Note: the PDK is modified. The flow below ran on ASAP7 with modified .lib files, in which the cells' delays, pin capacitances and power were randomly rescaled. The results are therefore not those of the original ASAP7. The other PDK files (.lef, .gds, wire RC) are unchanged.

File: config.mk
export PLATFORM = asap7
export DESIGN_NAME = romulus_tbc_sequencer
export DESIGN_NICKNAME = d
export VERILOG_FILES = /design/src/rtl/romulus_pkg.sv /design/src/rtl/romulus_rc_lfsr.sv /design/src/rtl/romulus_tbc_sequencer.sv
export SDC_FILE = /design/constraint.sdc
export NUM_CORES = 1
export LEC_CHECK = 0
export ABC_CLOCK_PERIOD_IN_PS = 820
export BUFFER_PORTS_ARGS = -buffer_cell BUFx2_ASAP7_75t_R
export CAP_MARGIN = 30
export CORE_MARGIN = 1
export CORE_UTILIZATION = 45
export CORNER = TC
export DETAILED_ROUTE_END_ITERATION = 10
export GPL_ROUTABILITY_DRIVEN = 0
export GPL_TIMING_DRIVEN = 0
export HOLD_SLACK_MARGIN = 8.0
export PLACE_DENSITY_LB_ADDON = 0.15
export SYNTH_ARGS = -nofsm -noshare
export SYNTH_HDL_FRONTEND = slang
export SYNTH_HIERARCHICAL = 1
export SYNTH_MINIMUM_KEEP_SIZE = 0
export SYNTH_SLANG_ARGS = --single-unit
export TC_NLDM_LIB_FILES = /design/modified/asap7sc7p5t_AO_RVT_TT_nldm_211120.lib /design/modified/asap7sc7p5t_INVBUF_RVT_TT_nldm_220122.lib /design/modified/asap7sc7p5t_OA_RVT_TT_nldm_211120.lib /design/modified/asap7sc7p5t_SIMPLE_RVT_TT_nldm_211120.lib /design/modified/asap7sc7p5t_SEQ_RVT_TT_nldm_220123.lib
File: constraint.sdc
# times in ps, capacitances in fF
create_clock -name clk -period 820 [get_ports clk]
set_input_delay 0 -clock clk [delete_from_list [all_inputs] [get_ports clk]]
set_output_delay 0 -clock clk [all_outputs]
set_load 0.5 [all_outputs]
File: src/rtl/romulus_pkg.sv
// Shared encodings and helpers for the Romulus TBC control sequencer.
// The rc next-state function is shared by the sequencer and any unrolled datapath.
package romulus_pkg;

    localparam logic [2:0] CMD_INIT    = 3'd0;
    localparam logic [2:0] CMD_LDKEY   = 3'd1;
    localparam logic [2:0] CMD_LDTWEAK = 3'd2;
    localparam logic [2:0] CMD_ABSORB  = 3'd3;
    localparam logic [2:0] CMD_TBC     = 3'd4;
    localparam logic [2:0] CMD_INCCNT  = 3'd5;

    localparam logic [5:0] RC_INIT = 6'h01;
    localparam logic [3:0] C2      = 4'h2;

    typedef enum logic [2:0] {
        S_IDLE    = 3'd0,
        S_INIT    = 3'd1,
        S_LDKEY   = 3'd2,
        S_LDTW    = 3'd3,
        S_ABSORB  = 3'd4,
        S_ROUND   = 3'd5,
        S_CORRECT = 3'd6,
        S_INCCNT  = 3'd7
    } state_t;

    typedef struct packed {
        state_t      state;
        logic [5:0]  rc;
        logic [5:0]  round_cnt;
        logic [7:0]  beat_cnt;
    } dbg_t;

    // SKINNY 6-bit round-constant LFSR step.
    function automatic logic [5:0] rc_next(input logic [5:0] rc);
        return {rc[4:0], rc[5] ^ rc[4] ^ 1'b1};
    endfunction

endpackage

File: src/rtl/romulus_rc_lfsr.sv
// SKINNY round-constant generator: reload on load, advance on step.
// constant packs C2 with the split rc field as the datapath expects it.
module romulus_rc_lfsr
    import romulus_pkg::*;
(
    input  logic        clk,
    input  logic        rst,
    input  logic        load,
    input  logic        step,
    output logic [5:0]  rc,
    output logic [11:0] constant
);

    always_ff @(posedge clk) begin
        if (rst || load) begin
            rc <= RC_INIT;
        end else if (step) begin
            rc <= rc_next(rc);
        end
    end

    assign constant = {C2, 2'b00, rc[5:4], rc[3:0]};

endmodule

File: src/rtl/romulus_tbc_sequencer.sv
// Romulus control sequencer: turns single commands and pdi/sdi/pdo handshakes
// into per-cycle datapath enables, resets and selects.
module romulus_tbc_sequencer
    import romulus_pkg::*;
#(
    parameter int buswidth      = 128,
    parameter int constantwidth = 12,
    parameter int NROUNDS       = 40
) (
    input  logic                      clk,
    input  logic                      rst,
    input  logic                      cmd_valid,
    output logic                      cmd_ready,
    input  logic [2:0]                cmd,
    input  logic [7:0]                cmd_domain,
    input  logic                      cmd_decrypt,
    input  logic                      sdi_valid,
    output logic                      sdi_ready,
    input  logic                      pdi_valid,
    output logic                      pdi_ready,
    output logic                      pdo_valid,
    input  logic                      pdo_ready,
    output logic                      done,
    output logic [constantwidth-1:0]  constant,
    output logic [buswidth/8-1:0]     decrypt,
    output logic [7:0]                domain,
    output logic                      srst,
    output logic                      senc,
    output logic                      sen,
    output logic                      xrst,
    output logic                      xenc,
    output logic                      xen,
    output logic                      yrst,
    output logic                      yenc,
    output logic                      yen,
    output logic                      zrst,
    output logic                      zenc,
    output logic                      zen,
    output logic                      erst,
    output logic                      correct_cnt,
    output logic                      tk1s,
    output dbg_t                      dbg
);

    localparam int BEATS = 128 / buswidth;

    state_t      state;
    logic [7:0]  beat_cnt;
    logic [5:0]  round_cnt;
    logic        done_q;
    logic        decrypt_q;
    logic [7:0]  domain_q;
    logic [5:0]  rc;
    logic [11:0] lfsr_constant;
    logic        accept;

    // Handshakes: a beat moves only in a cycle where valid and ready are both
    // high; the command port uses the same rule with cmd_ready = (state == IDLE).
    assign accept = cmd_valid && (state == S_IDLE);

    romulus_rc_lfsr u_rc_lfsr (
        .clk      (clk),
        .rst      (rst),
        .load     (accept && (cmd == CMD_TBC)),
        .step     (state == S_ROUND),
        .rc       (rc),
        .constant (lfsr_constant)
    );

    always_ff @(posedge clk) begin
        if (rst) begin
            state     <= S_IDLE;
            beat_cnt  <= '0;
            round_cnt <= '0;
            done_q    <= 1'b0;
            decrypt_q <= 1'b0;
            domain_q  <= '0;
        end else begin
            done_q <= 1'b0;
            case (state)
                S_IDLE: begin
                    if (cmd_valid) begin
                        domain_q  <= cmd_domain;
                        decrypt_q <= cmd_decrypt;
                        beat_cnt  <= '0;
                        round_cnt <= '0;
                        case (cmd)
                            CMD_INIT:    state <= S_INIT;
                            CMD_LDKEY:   state <= S_LDKEY;
                            CMD_LDTWEAK: state <= S_LDTW;
                            CMD_ABSORB:  state <= S_ABSORB;
                            CMD_TBC:     state <= S_ROUND;
                            CMD_INCCNT:  state <= S_INCCNT;
                            default:     done_q <= 1'b1;
                        endcase
                    end
                end
                S_INIT, S_INCCNT, S_CORRECT: begin
                    state  <= S_IDLE;
                    done_q <= 1'b1;
                end
                S_LDKEY, S_LDTW, S_ABSORB: begin
                    if ((state == S_LDKEY  && sdi_valid) ||
                        (state == S_LDTW   && pdi_valid) ||
                        (state == S_ABSORB && pdi_valid && pdo_ready)) begin
                        beat_cnt <= beat_cnt + 8'd1;
                        if (beat_cnt == 8'(BEATS - 1)) begin
                            state  <= S_IDLE;
                            done_q <= 1'b1;
                        end
                    end
                end
                S_ROUND: begin
                    round_cnt <= round_cnt + 6'd1;
                    if (round_cnt == 6'(NROUNDS - 1)) begin
                        state <= S_CORRECT;
                    end
                end
                default: state <= S_IDLE;
            endcase
        end
    end

    always_comb begin
        cmd_ready   = (state == S_IDLE);
        done        = done_q;
        sdi_ready   = 1'b0;
        pdi_ready   = 1'b0;
        pdo_valid   = 1'b0;
        constant    = '0;
        decrypt     = '0;
        srst        = 1'b0;
        senc        = 1'b0;
        sen         = 1'b0;
        xrst        = 1'b0;
        xenc        = 1'b0;
        xen         = 1'b0;
        yrst        = 1'b0;
        yenc        = 1'b0;
        yen         = 1'b0;
        zrst        = 1'b0;
        zenc        = 1'b0;
        zen         = 1'b0;
        erst        = 1'b0;
        correct_cnt = 1'b0;
        tk1s        = 1'b0;
        case (state)
            S_INIT: begin
                srst = 1'b1;
                zrst = 1'b1;
                erst = 1'b1;
            end
            S_LDKEY: begin
                sdi_ready = 1'b1;
                xrst      = sdi_valid;
            end
            S_LDTW: begin
                pdi_ready = 1'b1;
                yrst      = pdi_valid;
            end
            S_ABSORB: begin
                pdo_valid = pdi_valid;
                pdi_ready = pdo_ready;
                sen       = pdi_valid && pdo_ready;
                decrypt   = {(buswidth/8){decrypt_q}};
            end
            S_ROUND: begin
                sen      = 1'b1;
                senc     = 1'b1;
                xen      = 1'b1;
                xenc     = 1'b1;
                yen      = 1'b1;
                yenc     = 1'b1;
                zen      = 1'b1;
                zenc     = 1'b1;
                constant = lfsr_constant;
            end
            S_CORRECT: begin
                xen = 1'b1;
                yen = 1'b1;
                zen = 1'b1;
            end
            S_INCCNT: begin
                zen         = 1'b1;
                correct_cnt = 1'b1;
            end
            default: ;
        endcase
    end

    assign domain = domain_q;

    always_comb begin
        dbg.state     = state;
        dbg.rc        = rc;
        dbg.round_cnt = round_cnt;
        dbg.beat_cnt  = beat_cnt;
    end

endmodule

File: asap7_excerpts/config.mk
# From asap7/config.mk (excerpt)
# The design's config.mk overrides what is set with ?=.
export DONT_USE_CELLS          = *x1p*_ASAP7* *xp*_ASAP7*
export DONT_USE_CELLS          += SDF* ICG*
export MIN_ROUTING_LAYER       ?= M2
export MIN_CLK_ROUTING_LAYER   ?= M4
export MAX_ROUTING_LAYER       ?= M7
File: asap7_excerpts/tech.lef
# From asap7/lef/asap7_tech_1x_201209.lef (excerpt)
LAYER M2
  TYPE ROUTING ;
  DIRECTION HORIZONTAL ;
  WIDTH 0.018 ;
  PITCH 0.045 0.036 ;
END M2
LAYER M3
  TYPE ROUTING ;
  DIRECTION VERTICAL ;
  PITCH 0.036 ;
  WIDTH 0.018 ;
END M3
LAYER M4
  TYPE ROUTING ;
  DIRECTION HORIZONTAL ;
  PITCH 0.048 ;
  WIDTH 0.024 ;
END M4
LAYER M5
  TYPE ROUTING ;
  DIRECTION VERTICAL ;
  PITCH 0.048 ;
  WIDTH 0.024 ;
END M5
LAYER M6
  TYPE ROUTING ;
  DIRECTION HORIZONTAL ;
  PITCH 0.064 ;
  WIDTH 0.032 ;
END M6
LAYER M7
  TYPE ROUTING ;
  DIRECTION VERTICAL ;
  PITCH 0.064 ;
  WIDTH 0.032 ;
  TYPE ROUTING ;
  DIRECTION VERTICAL ;
END M7
# From asap7/lef/asap7sc7p5t_28_R_1x_220121a.lef (excerpt)
SITE asap7sc7p5t
  CLASS CORE ;
  SIZE 0.054 BY 0.270 ;
END asap7sc7p5t
File: asap7_excerpts/setRC.tcl
# From asap7/setRC.tcl (excerpt)
# kohm/um and fF/um, for estimates until the routed wires are extracted.
set_layer_rc -layer M2 -resistance 4.62311E-02 -capacitance 1.84542E-01
set_layer_rc -layer M3 -resistance 3.63251E-02 -capacitance 1.53955E-01
set_layer_rc -layer M4 -resistance 2.03083E-02 -capacitance 1.89434E-01
set_layer_rc -layer M5 -resistance 1.93005E-02 -capacitance 1.71593E-01
set_layer_rc -layer M6 -resistance 1.18619E-02 -capacitance 1.76146E-01
set_layer_rc -layer M7 -resistance 1.25311E-02 -capacitance 1.47030E-01
set_wire_rc -signal -resistance 3.23151E-02 -capacitance 1.73323E-01
set_wire_rc -clock -resistance 5.13971E-02 -capacitance 1.44549E-01
File: asap7_excerpts/modified/cells.lib
/* Modified .lib (not the original ASAP7 values) */
/* Excerpt of the modified library that the flow read. Cells: for some kinds of gate, the type with
   the most total area after synthesis (run 1). Some cells of the worst setup path after synthesis
   (run 1) are included. Some of that path's arcs have their delay table, with only the index points
   near the path's slews and loads. The other tables are samples, cut to their first index points.
   Units and nominal conditions, the same in each file, are given once. Everything else is left out.
   */
/* /design/modified/asap7sc7p5t_AO_RVT_TT_nldm_211120.lib (modified) */
library (asap7sc7p5t_AO_RVT_TT_nldm_211120) {
  delay_model : table_lookup;
  capacitive_load_unit (1,ff);
  leakage_power_unit : "1pW";
  time_unit : "1ps";
  voltage_unit : "1V";
  nom_voltage : 0.7;
  lu_table_template (delay_template_7x7_x1) {
    variable_1 : input_net_transition;
    variable_2 : total_output_net_capacitance;
  }
  cell (AO211x2_ASAP7_75t_R) {
    area : 0.23328;
    pin (Y) {
      direction : output;
      function : "(A1 * A2) + (B) + (C)";
      timing () {
        related_pin : "A1";
        timing_sense : positive_unate;
        timing_type : combinational;
        cell_rise (delay_template_7x7_x1) {
          index_1 ("20, 40");
          index_2 ("1.44, 2.88");
          values ( \
            "40.3999, 45.3974", \
            "48.6748, 53.6297" \
          );
        }
      }
    }
    pin (A1) {
      direction : input;
      capacitance : 1.0313;
    }
    pin (A2) {
      direction : input;
      capacitance : 0.971725;
    }
    pin (B) {
      direction : input;
      capacitance : 0.934953;
    }
    pin (C) {
      direction : input;
      capacitance : 0.980251;
    }
  }
  cell (AO21x1_ASAP7_75t_R) {
    area : 0.08748;
    leakage_power () {
      value : 88.5731;
    }
    pin (Y) {
      direction : output;
      function : "(A1 * A2) + (B)";
    }
    pin (A1) {
      direction : input;
      capacitance : 0.633868;
    }
    pin (A2) {
      direction : input;
      capacitance : 0.649823;
    }
    pin (B) {
      direction : input;
      capacitance : 0.65064;
    }
  }
}
/* /design/modified/asap7sc7p5t_INVBUF_RVT_TT_nldm_220122.lib (modified) */
library (asap7sc7p5t_INVBUF_RVT_TT_nldm_211120) {
  lu_table_template (delay_template_7x7_x1) {
    variable_1 : input_net_transition;
    variable_2 : total_output_net_capacitance;
  }
  power_lut_template (power_template_7x7_x1) {
    variable_1 : input_transition_time;
    variable_2 : total_output_net_capacitance;
  }
  cell (BUFx2_ASAP7_75t_R) {
    area : 0.0729;
    leakage_power () {
      value : 77.7628;
    }
    pin (Y) {
      direction : output;
      function : "A";
      internal_power () {
        related_pin : "A";
        rise_power (power_template_7x7_x1) {
          index_1 ("5, 10, 20");
          index_2 ("1.44, 2.88, 5.76");
          values ( \
            "0.147724, 0.154788, 0.161168", \
            "0.144626, 0.151104, 0.158328", \
            "0.138177, 0.142312, 0.146951" \
          );
        }
      }
    }
    pin (A) {
      direction : input;
      capacitance : 0.566336;
    }
  }
  cell (BUFx6f_ASAP7_75t_R) {
    area : 0.1458;
    pin (Y) {
      direction : output;
      function : "A";
      timing () {
        related_pin : "A";
        timing_sense : positive_unate;
        timing_type : combinational;
        cell_rise (delay_template_7x7_x1) {
          index_1 ("20, 40, 80");
          index_2 ("2.88, 5.76, 11.52");
          values ( \
            "33.7306, 37.8461, 45.098", \
            "42.2546, 46.4961, 53.8277", \
            "53.8775, 58.318, 65.7772" \
          );
        }
      }
    }
    pin (A) {
      direction : input;
      capacitance : 1.27504;
    }
  }
  cell (INVx1_ASAP7_75t_R) {
    area : 0.04374;
    leakage_power () {
      value : 23.0215;
    }
    pin (Y) {
      direction : output;
      function : "!A";
    }
    pin (A) {
      direction : input;
      capacitance : 0.626127;
    }
  }
  cell (INVx2_ASAP7_75t_R) {
    area : 0.05832;
    pin (Y) {
      direction : output;
      function : "!A";
      timing () {
        related_pin : "A";
        timing_sense : negative_unate;
        timing_type : combinational;
        cell_fall (delay_template_7x7_x1) {
          index_1 ("20, 40");
          index_2 ("2.88, 5.76");
          values ( \
            "13.2369, 18.4688", \
            "17.6202, 24.7161" \
          );
        }
      }
    }
    pin (A) {
      direction : input;
      capacitance : 1.20474;
    }
  }
}
/* /design/modified/asap7sc7p5t_OA_RVT_TT_nldm_211120.lib (modified) */
library (asap7sc7p5t_OA_RVT_TT_nldm_211120) {
  lu_table_template (delay_template_7x7_x1) {
    variable_1 : input_net_transition;
    variable_2 : total_output_net_capacitance;
  }
  power_lut_template (power_template_7x7_x1) {
    variable_1 : input_transition_time;
    variable_2 : total_output_net_capacitance;
  }
  cell (OA211x2_ASAP7_75t_R) {
    area : 0.11664;
    leakage_power () {
      value : 74.4696;
    }
    pin (Y) {
      direction : output;
      function : "(A1 * B * C) + (A2 * B * C)";
      timing () {
        related_pin : "A1";
        timing_sense : positive_unate;
        timing_type : combinational;
        cell_rise (delay_template_7x7_x1) {
          index_1 ("5, 10, 20");
          index_2 ("1.44, 2.88, 5.76");
          values ( \
            "26.5702, 30.7987, 37.8586", \
            "27.9933, 32.2271, 39.2787", \
            "31.1193, 35.3378, 42.3686" \
          );
        }
      }
      internal_power () {
        related_pin : "C";
        when : "(!A1 * A2 * B)";
        rise_power (power_template_7x7_x1) {
          index_1 ("5, 10, 20");
          index_2 ("1.44, 2.88, 5.76");
          values ( \
            "0.102173, 0.105529, 0.109817", \
            "0.101102, 0.104534, 0.109117", \
            "0.10034, 0.103509, 0.107816" \
          );
        }
      }
    }
    pin (A1) {
      direction : input;
      capacitance : 0.58571;
    }
    pin (A2) {
      direction : input;
      capacitance : 0.62029;
    }
    pin (B) {
      direction : input;
      capacitance : 0.472574;
    }
    pin (C) {
      direction : input;
      capacitance : 0.485345;
    }
  }
}
/* /design/modified/asap7sc7p5t_SIMPLE_RVT_TT_nldm_211120.lib (modified) */
library (asap7sc7p5t_SIMPLE_RVT_TT_nldm_211120) {
  lu_table_template (delay_template_7x7_x1) {
    variable_1 : input_net_transition;
    variable_2 : total_output_net_capacitance;
  }
  cell (AND2x2_ASAP7_75t_R) {
    area : 0.08748;
    leakage_power () {
      value : 70.3994;
    }
    pin (Y) {
      direction : output;
      function : "(A * B)";
      timing () {
        related_pin : "A";
        timing_sense : positive_unate;
        timing_type : combinational;
        cell_rise (delay_template_7x7_x1) {
          index_1 ("5, 10");
          index_2 ("1.44, 2.88");
          values ( \
            "18.4443, 21.8454", \
            "19.594, 22.9849" \
          );
        }
      }
    }
    pin (A) {
      direction : input;
      capacitance : 0.570325;
    }
    pin (B) {
      direction : input;
      capacitance : 0.62106;
    }
  }
  cell (NAND2x1_ASAP7_75t_R) {
    area : 0.08748;
    leakage_power () {
      value : 58.3907;
    }
    pin (Y) {
      direction : output;
      function : "(!A) + (!B)";
      timing () {
        related_pin : "A";
        timing_sense : negative_unate;
        timing_type : combinational;
        cell_rise (delay_template_7x7_x1) {
          index_1 ("5, 10, 20");
          index_2 ("0.72, 1.44");
          values ( \
            "10.1696, 13.0745", \
            "11.8506, 14.8509", \
            "15.4357, 18.3794" \
          );
        }
      }
    }
    pin (A) {
      direction : input;
      capacitance : 1.12881;
    }
    pin (B) {
      direction : input;
      capacitance : 1.12898;
    }
  }
  cell (NOR2x1_ASAP7_75t_R) {
    area : 0.08748;
    leakage_power () {
      value : 73.0359;
    }
    pin (Y) {
      direction : output;
      function : "(!A * !B)";
      timing () {
        related_pin : "A";
        timing_sense : negative_unate;
        timing_type : combinational;
        cell_rise (delay_template_7x7_x1) {
          index_1 ("5, 10, 20");
          index_2 ("0.72, 1.44");
          values ( \
            "11.4902, 14.9637", \
            "13.3517, 16.8526", \
            "16.3073, 20.2029" \
          );
        }
      }
    }
    pin (A) {
      direction : input;
      capacitance : 1.07146;
    }
    pin (B) {
      direction : input;
      capacitance : 1.08838;
    }
  }
  cell (OR2x2_ASAP7_75t_R) {
    area : 0.08748;
    leakage_power () {
      value : 88.6097;
    }
    pin (Y) {
      direction : output;
      function : "(A) + (B)";
    }
    pin (A) {
      direction : input;
      capacitance : 0.430709;
    }
    pin (B) {
      direction : input;
      capacitance : 0.442649;
    }
  }
  cell (OR3x1_ASAP7_75t_R) {
    area : 0.08748;
    pin (Y) {
      direction : output;
      function : "(A) + (B) + (C)";
      timing () {
        related_pin : "A";
        timing_sense : positive_unate;
        timing_type : combinational;
        cell_fall (delay_template_7x7_x1) {
          index_1 ("10, 20, 40");
          index_2 ("2.88, 5.76");
          values ( \
            "33.0351, 42.4096", \
            "35.6326, 45.0139", \
            "40.7442, 50.1002" \
          );
        }
      }
    }
    pin (A) {
      direction : input;
      capacitance : 0.502783;
    }
    pin (B) {
      direction : input;
      capacitance : 0.470103;
    }
    pin (C) {
      direction : input;
      capacitance : 0.470346;
    }
  }
  cell (TIELOx1_ASAP7_75t_R) {
    area : 0.04374;
    leakage_power () {
      value : 0.860907;
    }
    pin (L) {
      direction : output;
      function : "0";
    }
  }
  cell (XNOR2x2_ASAP7_75t_R) {
    area : 0.16038;
    leakage_power () {
      value : 106.442;
    }
    pin (Y) {
      direction : output;
      function : "(A * B) + (!A * !B)";
      timing () {
        related_pin : "A";
        timing_sense : positive_unate;
        timing_type : combinational;
        when : "B";
        cell_rise (delay_template_7x7_x1) {
          index_1 ("5, 10, 20");
          index_2 ("1.44, 2.88");
          values ( \
            "35.5271, 41.5228", \
            "37.4003, 43.3952", \
            "41.0476, 47.0227" \
          );
        }
      }
    }
    pin (A) {
      direction : input;
      capacitance : 1.06019;
    }
    pin (B) {
      direction : input;
      capacitance : 1.02498;
    }
  }
}
/* /design/modified/asap7sc7p5t_SEQ_RVT_TT_nldm_220123.lib (modified) */
library (asap7sc7p5t_SEQ_RVT_TT_nldm_220123) {
  lu_table_template (delay_template_7x7) {
    variable_1 : input_net_transition;
    variable_2 : total_output_net_capacitance;
  }
  power_lut_template (passive_power_template_7x1) {
    variable_1 : input_transition_time;
  }
  cell (DFFHQNx1_ASAP7_75t_R) {
    area : 0.2916;
    leakage_power () {
      value : 199.871;
    }
    pin (QN) {
      direction : output;
      function : "IQN";
      timing () {
        related_pin : "CLK";
        timing_sense : non_unate;
        timing_type : rising_edge;
        cell_rise (delay_template_7x7) {
          index_1 ("5, 10, 20");
          index_2 ("0.72, 1.44");
          values ( \
            "45.9479, 50.7233", \
            "47.6391, 52.4199", \
            "50.8322, 55.6144" \
          );
        }
      }
    }
    pin (CLK) {
      direction : input;
      capacitance : 0.394031;
      internal_power () {
        when : "(!D * !QN)";
        fall_power (passive_power_template_7x1) {
          index_1 ("5, 10");
          values ( \
            "0.533668, 0.530477" \
          );
        }
      }
    }
    pin (D) {
      direction : input;
      capacitance : 0.463822;
    }
    ff (IQN,IQNN) {
      clocked_on : "CLK";
      next_state : "!D";
    }
  }
}
(results with the modified .lib)
Cells and area after synthesis (run 1), for the excerpt's cell types
{"lib_cell": "DFFHQNx1", "count": 33, "area_um2": 9.623}
{"lib_cell": "BUFx2", "count": 36, "area_um2": 2.624}
{"lib_cell": "OA211x2", "count": 21, "area_um2": 2.449}
{"lib_cell": "AND2x2", "count": 20, "area_um2": 1.750}
{"lib_cell": "INVx1", "count": 36, "area_um2": 1.575}
{"lib_cell": "NAND2x1", "count": 14, "area_um2": 1.225}
{"lib_cell": "AO21x1", "count": 12, "area_um2": 1.050}
{"lib_cell": "OR2x2", "count": 12, "area_um2": 1.050}
{"lib_cell": "OR3x1", "count": 12, "area_um2": 1.050}
{"lib_cell": "BUFx6f", "count": 6, "area_um2": 0.875}
{"lib_cell": "NOR2x1", "count": 7, "area_um2": 0.612}
{"lib_cell": "AO211x2", "count": 1, "area_um2": 0.233}
{"lib_cell": "XNOR2x2", "count": 1, "area_um2": 0.160}
{"lib_cell": "INVx2", "count": 2, "area_um2": 0.117}
{"lib_cell": "TIELOx1", "count": 2, "area_um2": 0.087}
{"lib_cell": "types not in the excerpt (18)", "count": 52, "area_um2": 5.468}
{"lib_cell": "all cells", "count": 267, "area_um2": 29.947}

Cell delays on the worst setup path before layout (run 1)
No wires, ideal clock.
{"block": "synth_path_start", "kind": "flip-flop to flip-flop", "launch_clock_arrival_ps": 0.0}
{"lib_cell": "DFFHQNx1", "pins": "CLK -> QN", "edges": "rise -> rise", "in_slew_ps": 0.0, "fanout": 1, "load_fF": 1.27, "arc_delay_ps": 47.9}
{"lib_cell": "BUFx6f", "pins": "A -> Y", "edges": "rise -> rise", "in_slew_ps": 22.7, "fanout": 8, "load_fF": 5.76, "arc_delay_ps": 39.0}
{"lib_cell": "INVx2", "pins": "A -> Y", "edges": "rise -> fall", "in_slew_ps": 22.3, "fanout": 7, "load_fF": 4.77, "arc_delay_ps": 17.3}
{"lib_cell": "OR3x1", "pins": "A -> Y", "edges": "fall -> fall", "in_slew_ps": 20.6, "fanout": 5, "load_fF": 3.83, "arc_delay_ps": 38.9}
{"lib_cell": "INVx2", "pins": "A -> Y", "edges": "fall -> rise", "in_slew_ps": 29.3, "fanout": 10, "load_fF": 7.40, "arc_delay_ps": 27.9}
{"lib_cell": "BUFx3", "pins": "A -> Y", "edges": "rise -> rise", "in_slew_ps": 38.1, "fanout": 16, "load_fF": 11.22, "arc_delay_ps": 67.2}
{"lib_cell": "BUFx6f", "pins": "A -> Y", "edges": "rise -> rise", "in_slew_ps": 63.4, "fanout": 10, "load_fF": 8.47, "arc_delay_ps": 56.9}
{"lib_cell": "AO211x2", "pins": "A1 -> Y", "edges": "rise -> rise", "in_slew_ps": 31.2, "fanout": 1, "load_fF": 0.46, "arc_delay_ps": 41.7}
{"block": "synth_path_end", "arrival_ps": 336.7, "required_time_ps": 800.1, "slack_ps": 463.4}

(results with the modified .lib)
==> results.py, run 1 <==
metrics = {
    "die": {
        "dieHeight_um": 10.2,
        "core.rowCount": 29,
        "initial_cell_density_of_the_core": 0.472,
        "die_area_um2": 103,
        "placeableCoreArea_um2": 63.4,
        "die-width_um": 10.2,
        "ioPinCount": 97,
    },
    "placed_design": {
        "portBuffers": 90,
        "detailed_place_hpwl_um": 512,
        "post-place-cells": 419,
    },
    "clock_tree": {
        "insertion_delay_ps": 92,
        "cts_tree": "built",
        "post_cts_resize_count": 0,
        "cts.clk_slew.worst_paths_ps": 50,
        "cts-root-buf": "BUFx2",
        "max-clock-path-buffers": 2,
        "cts.htree.levels": 2,
        "cts_buffers": 5,
        "cts_num_sinks": 33,
    },
    "pwr": {
        "p_switching_mw": 0.0775,
        "power.share.clock": 0.115,
        "power_leakage_nw": 27.6,
        "combinational_power_share": 0.574,
        "vdd.ir_drop.worst_uv": 1140,
        "netSwitchingFraction": 0.400,
        "cellPowerDensity_mw_per_mm2": 4630,
        "cellInternalPower_mw": 0.116,
        "power_mw": 0.194,
        "p_seq_frac": 0.311,
    },
    "routing": {
        "antenna_violating_nets_post_route": 0,
        "drt-initial-drc-count": 29,
        "num_vias": 2641,
        "remaining_drcs": 0,
        "wl_per_cell_um": 1.45,
        "drt_pre_antenna_iters": 3,
        "via_per_inst": 5.67,
        "route.final.wire_length_um": 678,
    },
    "worst_setup_path": {
        "cp_cell_sequence": "BUFx6f > INVx2 > OR3x1 > INVx2 > BUFx3 > BUFx2 > BUFx2",
        "critical_path_required_ps": 820,
        "timing.critical_path.to_type": "output port",
        "setup.worst_path.start_class": "flip-flop",
        "arr_time_crit_path_ps": 459,
        "crit_slowest_cell": "BUFx3",
        "crit_fanout": 16,
        "timing.critical_path.slowest_cell_delay_ps": 74,
        "timing.setup.critical_path_class": "flip-flop to output port",
    },
    "timing": {
        "max_frequency_ghz": 2.18,
        "unrepaired_setup_endpoints_after_global_routing": "no",
        "clock_skew_ps": 8.63,
        "fin_tns_setup_ps": 0,
        "slew_violations": 0,
        "slew_headroom": 0.655,
        "post-route-min-period_ps": 459,
        "timing.final.crit_share": 0.560,
        "setup_viol": 0,
        "worst_slew_pin_slew_ps": 110,
        "timing.final.hold_violations": 0,
    },
    "global_routing": {
        "via_count_of_the_first_global_routing_pass": 2561,
        "grt_start_max_net_pins": 17,
        "grt_pass1_wl_um": 1080,
        "globalRouteOverflowTotal": 0,
        "track_usage": 0.0811,
    },
    "finish": {
        "num-nets-final": 425,
        "post_route_cells_drive_above_1_share": 0.623,
        "regArea_um2": 9.62,
        "n_antenna_cell": 0,
        "final.fill_count": 361,
        "synthToLayoutAreaGrowth_pct": 39.6,
        "fin_cells": 466,
        "multi_input_area_um2": 14.6,
    },
    "status": {
        "outcome": "complete, no violations",
    },
    "min_path": {
        "hold_path.class": "input pin to flip-flop",
    },
    "run": {
        "max_cap_violations": 0,
    },
    "yosys": {
        "postSynthCellCount": 267,
        "syn_area_per_cell_um2": 0.112,
        "yosysSeqAreaShare": 0.321,
        "ys.warnings.count": 33,
        "synthesis.area_um2": 29.9,
        "number_of_register_bits_inferred_by_synthesis": 33,
        "post_synth_num_cell_types": 33,
    },
}
cells in the final DEF (no fill, tap or decap):
cell,n
INVx1,36
TIEHIx1,1
XOR2x2,1
INVx2,2
XNOR2x2,1
TIELOx1,6
NAND2x2,1
AO21x2,1
NAND2x1,14
BUFx6f,6
BUFx3,2
AND3x1,14
OR3x1,12
AOI22x1,1
OR4x1,5
DFFHQNx1,33
AO211x2,1
OR2x2,12
AO21x1,12
OR5x1,1
AOI21x1,7
OR4x2,2
INVx5,1
BUFx2,173
AO32x1,1
AOI221x1,1
OAI21x1,3
NOR2x1,7
INVx4,1
AND4x2,1
AND2x2,20
OA211x2,21
OA21x2,8
power by group through the flow:
stage	clock (mW)	sequential, mW	combinational, mW
CTS	0.0225	0.0602	0.111
global route	0.0239	0.0607	0.117
floorplan	0	0.0621	0.0777
global placement	0	0.0624	0.103
finish	0.0222	0.0603	0.111
detailed placement	0	0.0625	0.104
cell usage after synthesis (all sizes together):
library cell / n / area [µm²]
DFFHQN: 33 / 9.62
BUF: 44 / 3.67
AOI221: 1 / 0.204
TIELO: 2 / 0.0875
AOI21: 7 / 0.816
OR2: 12 / 1.05
OR5: 1 / 0.117
AO21: 13 / 1.15
AO211: 1 / 0.233
OA21: 8 / 0.816
XNOR2: 1 / 0.160
AND4: 1 / 0.117
OR4: 7 / 0.744
AND2: 20 / 1.75
NOR2: 7 / 0.612
NAND2: 15 / 1.37
OA211: 21 / 2.45
AND3: 14 / 1.22
XOR2: 1 / 0.160
AO32: 1 / 0.117
AOI22: 1 / 0.146
TIEHI: 1 / 0.0437
OAI21: 3 / 0.350
INV: 40 / 1.88
OR3: 12 / 1.05
final cells by class:
class                      count  area share
buffer                        44      0.0879
clock buffer                   8      0.0140
inverter                      40      0.0450
multi-input combinational    147       0.350
sequential                    33       0.230
tap                           58      0.0405
tie                            7     0.00732
timing repair buffer         129       0.225
registers in the layout (all words and copies together), names as in the netlist:
name,flops
domain,8
done,1
decrypt_q,1
u_rc_lfsr/rc,6
beat_cnt,8
round_cnt,6
state,3
per-layer routing:
layer	routed length [µm]	track usage	vias to the layer above
M7	0	0	-
M6	0	0	0
M5	42	0.0378	0
M4	65	0.0318	51
M3	309	0.162	127
M2	260	0.166	1349
M1	-	-	1114
cell families (layout without fill, tap and decap cells):
logic type      Yosys count  after routing  synth area share
xor+xnor                  2              2            0.0107
flops                    33             33             0.321
buf+inv                  84            221             0.185
compound gates           56             56             0.210
simple gates             89             89             0.268
other cells               3              7           0.00438
path summary, 6_finish.rpt:
kind,startpoint,endpoint,slack (ps),cells past startpoint
worst max-delay path,state[1],xenc,361,7
worst min-delay path,rst,u_rc_lfsr/rc[4],13,4
worst max register to register,state[1],u_rc_lfsr/rc[0],422,7
worst min register to register,round_cnt[4],round_cnt[4],69,2
worst max-delay path, delay by kind of cell, from the launching register on:
kind,cells,cell delay (ps)
buf+inv,6,257
flops,1,62
simple gates,1,43
stage by stage:
step / area [µm²] / setup slack, ps / utilization / hold slack, ps
2_1_floorplan: 30.1 / 463 / - / 11.2
3_3_place_gp: 38.4 / 434 / 0.605 / 63.4
3_5_place_dp: 38.4 / 432 / 0.605 / 64.1
4_1_cts: 41.8 / 360 / 0.659 / 11.6
5_1_grt: 41.8 / 343 / 0.659 / 10.0
6_report: 41.8 / 361 / 0.659 / 13.4
what timing repair did:
| action | 4_1_cts | 5_1_grt |
|---|---|---|
| setup buffers | 0 | 0 |
| endpoints found under the hold margin | 27 | 0 |
| hold buffers | 39 | 0 |
(Power assumes the default switching activity.)
==> inputs of run 2 (changes only) <==
Settings changed: ABC_CLOCK_PERIOD_IN_PS 820 to 420.
Clock period 820 ps to 420 ps, I/O delays scaled along.
(results with the modified .lib)
==> run 2 against run 1 <==
  * Design area down 0.17%
  * Wire length decreased by 0.44%
  * Combinational power increased by 95%
  * Sequential cell count is the same
  * Via count is 0.76% higher
  * Hold slack is essentially flat
  * Non-clock buffer count down 1
  * First-iteration DRC count down 6.9%
  * Sequential share of layout area hardly changed
  * Sequential power is 96% higher
  * Cell count shrank 0.21%
  * Critical path type unchanged
  * Highest routed layer unchanged
==> results.py, run 2 (same netlist as run 1, synthesis figures left out) <==
metrics = {
    "status": {
        "outcome": "complete, no violations",
    },
    "die": {
        "initial_cell_density_of_the_core": 0.472,
        "core.rowCount": 29,
        "die_area_um2": 103,
        "ioPinCount": 97,
        "die-width_um": 10.2,
        "placeableCoreArea_um2": 63.4,
        "dieHeight_um": 10.2,
    },
    "routing": {
        "drt_pre_antenna_iters": 3,
        "num_vias": 2661,
        "detailroute.wirelength.m4_um": 67,
        "antenna_violating_nets_post_route": 0,
        "m2_length_um": 257,
        "drt-initial-drc-count": 27,
        "m3_wl_um": 308,
        "route.final.wire_length_um": 675,
        "wl_per_cell_um": 1.45,
        "via_per_inst": 5.72,
        "remaining_drcs": 0,
    },
    "worst_setup_path": {
        "timing.critical_path.to_type": "output port",
        "crit_fanout": 25,
        "arr_time_crit_path_ps": 399,
        "critical_path_required_ps": 420,
        "timing.setup.critical_path_class": "flip-flop to output port",
        "setup.worst_path.start_class": "flip-flop",
    },
    "finish": {
        "post_route_cells_drive_above_1_share": 0.622,
        "layout_common_cells": "BUFx2 (173), INVx1 (36), DFFHQNx1 (33), OA211x2 (21), AND2x2 (20)",
        "mostFrequentLayoutCell": "BUFx2",
        "fin_cells": 465,
        "final.fill_count": 363,
        "num-nets-final": 424,
        "n_antenna_cell": 0,
        "synthToLayoutAreaGrowth_pct": 39.3,
        "final_core_utilization": 0.658,
    },
    "pwr": {
        "combinational_power_share": 0.573,
        "p_seq_frac": 0.312,
        "p_switching_mw": 0.151,
        "netSwitchingFraction": 0.400,
        "cellPowerDensity_mw_per_mm2": 9050,
        "power_leakage_nw": 27.5,
        "power.share.clock": 0.115,
        "vdd.ir_drop.worst_uv": 2230,
        "cellInternalPower_mw": 0.226,
    },
    "clock_tree": {
        "insertion_delay_ps": 92,
        "cts_buffers": 5,
        "cts-root-buf": "BUFx2",
        "cts_tree": "built",
        "cts.htree.levels": 2,
        "cts_num_sinks": 33,
        "cts.clk_slew.worst_paths_ps": 51,
        "max-clock-path-buffers": 2,
    },
    "timing": {
        "fin_tns_setup_ps": 0,
        "slew_violations": 0,
        "worst_slew_pin_slew_ps": 111,
        "timing.final.crit_share": 0.951,
        "slew_headroom": 0.654,
        "post-route-min-period_ps": 399,
        "setup_viol": 0,
        "timing.final.hold_violations": 0,
        "unrepaired_setup_endpoints_after_global_routing": "no",
        "clock_skew_ps": 8.88,
        "max_frequency_ghz": 2.50,
    },
    "global_routing": {
        "grt_start_max_net_pins": 26,
        "via_count_of_the_first_global_routing_pass": 2543,
        "track_usage": 0.0808,
        "grt_pass1_wl_um": 1080,
        "globalRouteOverflowTotal": 0,
    },
    "placed_design": {
        "detailed_place_hpwl_um": 512,
        "portBuffers": 90,
        "post-place-cells": 419,
    },
    "run": {
        "max_cap_violations": 0,
    },
    "min_path": {
        "hold_path.class": "input pin to flip-flop",
    },
}
run 2: cell count changes in the layout (fill, tap and decap cells not counted), sizes merged:
cell,previous run,this run
BUF,181,180
run 2: path summary, 6_finish.rpt:
kind                startpoint              end  slack (ps)  cells past startpoint
hold / removal             rst  u_rc_lfsr/rc[4]          13                      4
setup reg to reg      state[2]  u_rc_lfsr/rc[0]          31                     10
setup / recovery      state[1]             zenc          21                      6
hold reg to reg   round_cnt[4]     round_cnt[4]          69                      2
run 2: timing repair:
action | CTS | global route
hold buffers | 39 | 0
gates resized for setup | 0 | 1
hold endpoints to repair | 27 | 0
endpoints found under the setup margin | 9 | 3
setup buffers | 0 | 0
run 2: critical path: stages (launching register included):
cell and delay (ps):
DFFHQNx1 62, BUFx6f 40, INVx2 20, OR3x1 45, INVx3 44, BUFx2 55, BUFx2 33
run 2: cell type report:
cell class | count | area (µm²) | share of cell area
Multi-Input combinational cell | 147 | 14.6 | 0.351
Sequential cell | 33 | 9.62 | 0.231
Timing Repair Buffer | 129 | 9.40 | 0.225
Buffer | 43 | 3.59 | 0.0860
Inverter | 40 | 1.90 | 0.0454
Tap cell | 58 | 1.69 | 0.0405
Clock buffer | 8 | 0.583 | 0.0140
Tie cell | 7 | 0.306 | 0.00734
run 2: power by group through the flow:
stage / Clock, mW / Combinational, mW / Sequential, mW
5_1_grt: 0.0467 / 0.229 / 0.119
2_1_floorplan: 0 / 0.152 / 0.121
4_1_cts: 0.0440 / 0.217 / 0.118
3_5_place_dp: 0 / 0.203 / 0.122
3_3_place_gp: 0 / 0.201 / 0.122
6_report: 0.0434 / 0.216 / 0.118
run 2: layer usage:
layer  part of all wire  GRT usage  vias to the layer above
M5                0.062     0.0378                        0
M2                 0.38      0.166                     1352
M7                    0          0                        -
M6                    0          0                        0
M4                0.099     0.0318                       53
M1                    -          -                     1112
M3                 0.46      0.160                      144
run 2: per-stage QoR:
stage	power (mW)	cell area, µm²	hold WS [ps]	setup WS (ps)
after detailed placement	0.325	38.4	64.1	32.3
after global routing	0.394	41.7	9.86	4.87
after global placement	0.323	38.4	63.4	34.0
final	0.378	41.7	13.4	20.7
after CTS	0.379	41.7	11.6	3.53
after floorplan	0.273	30.1	11.2	63.4
==> inputs of run 3 (changes only) <==
Settings changed: BUFFER_PORTS_ARGS -buffer_cell BUFx2_ASAP7_75t_R to -buffer_cell BUFx4_ASAP7_75t_R.
(results with the modified .lib)
==> run 3 against run 2 <==
  * Largest cell class is now buffers
  * Via count fell by 2.7%
  * Non-clock buffer count shrank 11
  * Sequential cell count is the same
  * Highest routed layer unchanged
  * Critical endpoint is now decrypt[8]
  * Clock skew down 1.1 ps
  * Design area is 4.5% higher
  * Clock power is 5.5% higher
  * First-iteration DRC count increased by 140%
  * Die area is the same
==> results.py, run 3 (same netlist as run 1, synthesis figures left out) <==
metrics = {
    "status": {
        "outcome": "complete, no violations",
    },
    "finish": {
        "fin_cells": 453,
        "num-nets-final": 413,
        "post_route_cells_drive_above_1_share": 0.610,
        "n_antenna_cell": 0,
        "synthToLayoutAreaGrowth_pct": 45.6,
        "mostFrequentLayoutCell": "BUFx4",
        "final_core_utilization": 0.687,
        "layout_common_cells": "BUFx4 (90), BUFx2 (70), INVx1 (36), DFFHQNx1 (33), OA211x2 (21)",
        "final.fill_count": 388,
    },
    "worst_setup_path": {
        "critical_path_required_ps": 420,
        "timing.setup.critical_path_class": "flip-flop to output port",
        "arr_time_crit_path_ps": 399,
        "timing.critical_path.to_type": "output port",
        "setup.worst_path.start_class": "flip-flop",
        "crit_fanout": 16,
    },
    "timing": {
        "fin_tns_setup_ps": 0,
        "post-route-min-period_ps": 399,
        "clock_skew_ps": 7.83,
        "slew_violations": 0,
        "timing.final.hold_violations": 0,
        "slew_headroom": 0.661,
        "setup_viol": 0,
        "unrepaired_setup_endpoints_after_global_routing": "no",
        "holdWs_ps": 18.7,
        "worst_slew_pin_slew_ps": 109,
        "timing.final.crit_share": 0.949,
        "max_frequency_ghz": 2.51,
    },
    "placed_design": {
        "detailed_place_hpwl_um": 514,
        "portBuffers": 90,
        "post-place-cells": 419,
    },
    "routing": {
        "via_per_inst": 5.71,
        "num_vias": 2588,
        "route.final.wire_length_um": 657,
        "remaining_drcs": 0,
        "drt_pre_antenna_iters": 2,
        "antenna_violating_nets_post_route": 0,
        "wl_per_cell_um": 1.45,
        "drt-initial-drc-count": 66,
    },
    "clock_tree": {
        "cts_buffers": 5,
        "cts_tree": "built",
        "max-clock-path-buffers": 2,
        "cts.htree.levels": 2,
        "cts-root-buf": "BUFx2",
        "cts_post_setup_buffers_inserted": 0,
        "cts.clk_slew.worst_paths_ps": 48,
        "cts_num_sinks": 33,
        "insertion_delay_ps": 90,
    },
    "global_routing": {
        "globalRouteOverflowTotal": 0,
        "via_count_of_the_first_global_routing_pass": 2515,
        "track_usage": 0.0800,
        "grt_start_max_net_pins": 26,
        "grt_pass1_wl_um": 1070,
    },
    "min_path": {
        "hold_path.class": "input pin to flip-flop",
    },
    "pwr": {
        "power_leakage_nw": 31.4,
        "cellPowerDensity_mw_per_mm2": 9080,
        "vdd.ir_drop.worst_uv": 2130,
        "power_mw": 0.396,
    },
    "die": {
        "dieHeight_um": 10.2,
        "die_area_um2": 103,
        "die-width_um": 10.2,
        "ioPinCount": 97,
        "core.rowCount": 29,
        "placeableCoreArea_um2": 63.4,
        "initial_cell_density_of_the_core": 0.472,
    },
    "run": {
        "max_cap_violations": 0,
    },
}
run 3: changes by cell type in the layout (fill, tap and decap cells not counted):
| cell | delta |
|---|---|
| BUFx2 | -103 |
| BUFx4 | +90 |
| BUFx8 | +1 |
| INVx3 | -1 |
| INVx4 | +1 |
run 3: metrics by stage:
stage / setup slack, ps / cell area [µm²]
3_3_place_gp: 33.7 / 41.0
3_5_place_dp: 32.1 / 41.0
5_1_grt: 2.13 / 43.6
2_1_floorplan: 63.4 / 30.1
4_1_cts: 13.9 / 43.5
6_report: 21.3 / 43.6
run 3: critical path, stage by stage, from the launching register on:
cell and delay (ps):
DFFHQNx1 61, BUFx6f 44, INVx5 15, AND2x2 26
AND3x1 60, BUFx2 58, BUFx4 43
run 3: worst paths after layout:
kind | from | endpoint | slack, ps | cells after the start
hold reg to reg | round_cnt[4] | round_cnt[4] | 67 | 2
setup / recovery | state[2] | decrypt[8] | 21 | 6
hold / removal | cmd[0] | state[1] | 19 | 5
setup reg to reg | state[2] | u_rc_lfsr/rc[0] | 34 | 10
run 3: timing repair:
| item | in CTS | in global routing |
|---|---|---|
| hold buffers | 27 | 1 |
| gates cloned | 0 | 0 |
| setup endpoints to repair | 9 | 3 |
| hold endpoints to repair | 19 | 1 |
| gates resized for setup | 1 | 1 |
run 3: routing by layer:
layer	up-vias	wire [µm]	track usage
M3	141	299	0.155
M2	1308	247	0.166
M4	50	71	0.0363
M7	-	0	0
M1	1089	-	-
M6	0	0	0
M5	0	40	0.0353
run 3: layout make-up:
cell class / instances / area (µm²) / share of cell area
multi-input cells: 147 / 14.6 / 0.336
clock buffers: 7 / 0.612 / 0.0140
tie cells: 7 / 0.306 / 0.00702
flip-flops and latches: 33 / 9.62 / 0.221
inverters: 40 / 1.91 / 0.0438
repair buffers: 118 / 11.2 / 0.258
plain buffers: 43 / 3.59 / 0.0823
well taps: 58 / 1.69 / 0.0388
run 3: power breakdown:
part,internal [mW],total [mW],leakage (nW),switching [mW]
Sequential,0.110,0.117,6.36,0.00714
Clock,0.0189,0.0458,0.369,0.0269
Combinational,0.117,0.233,24.6,0.116
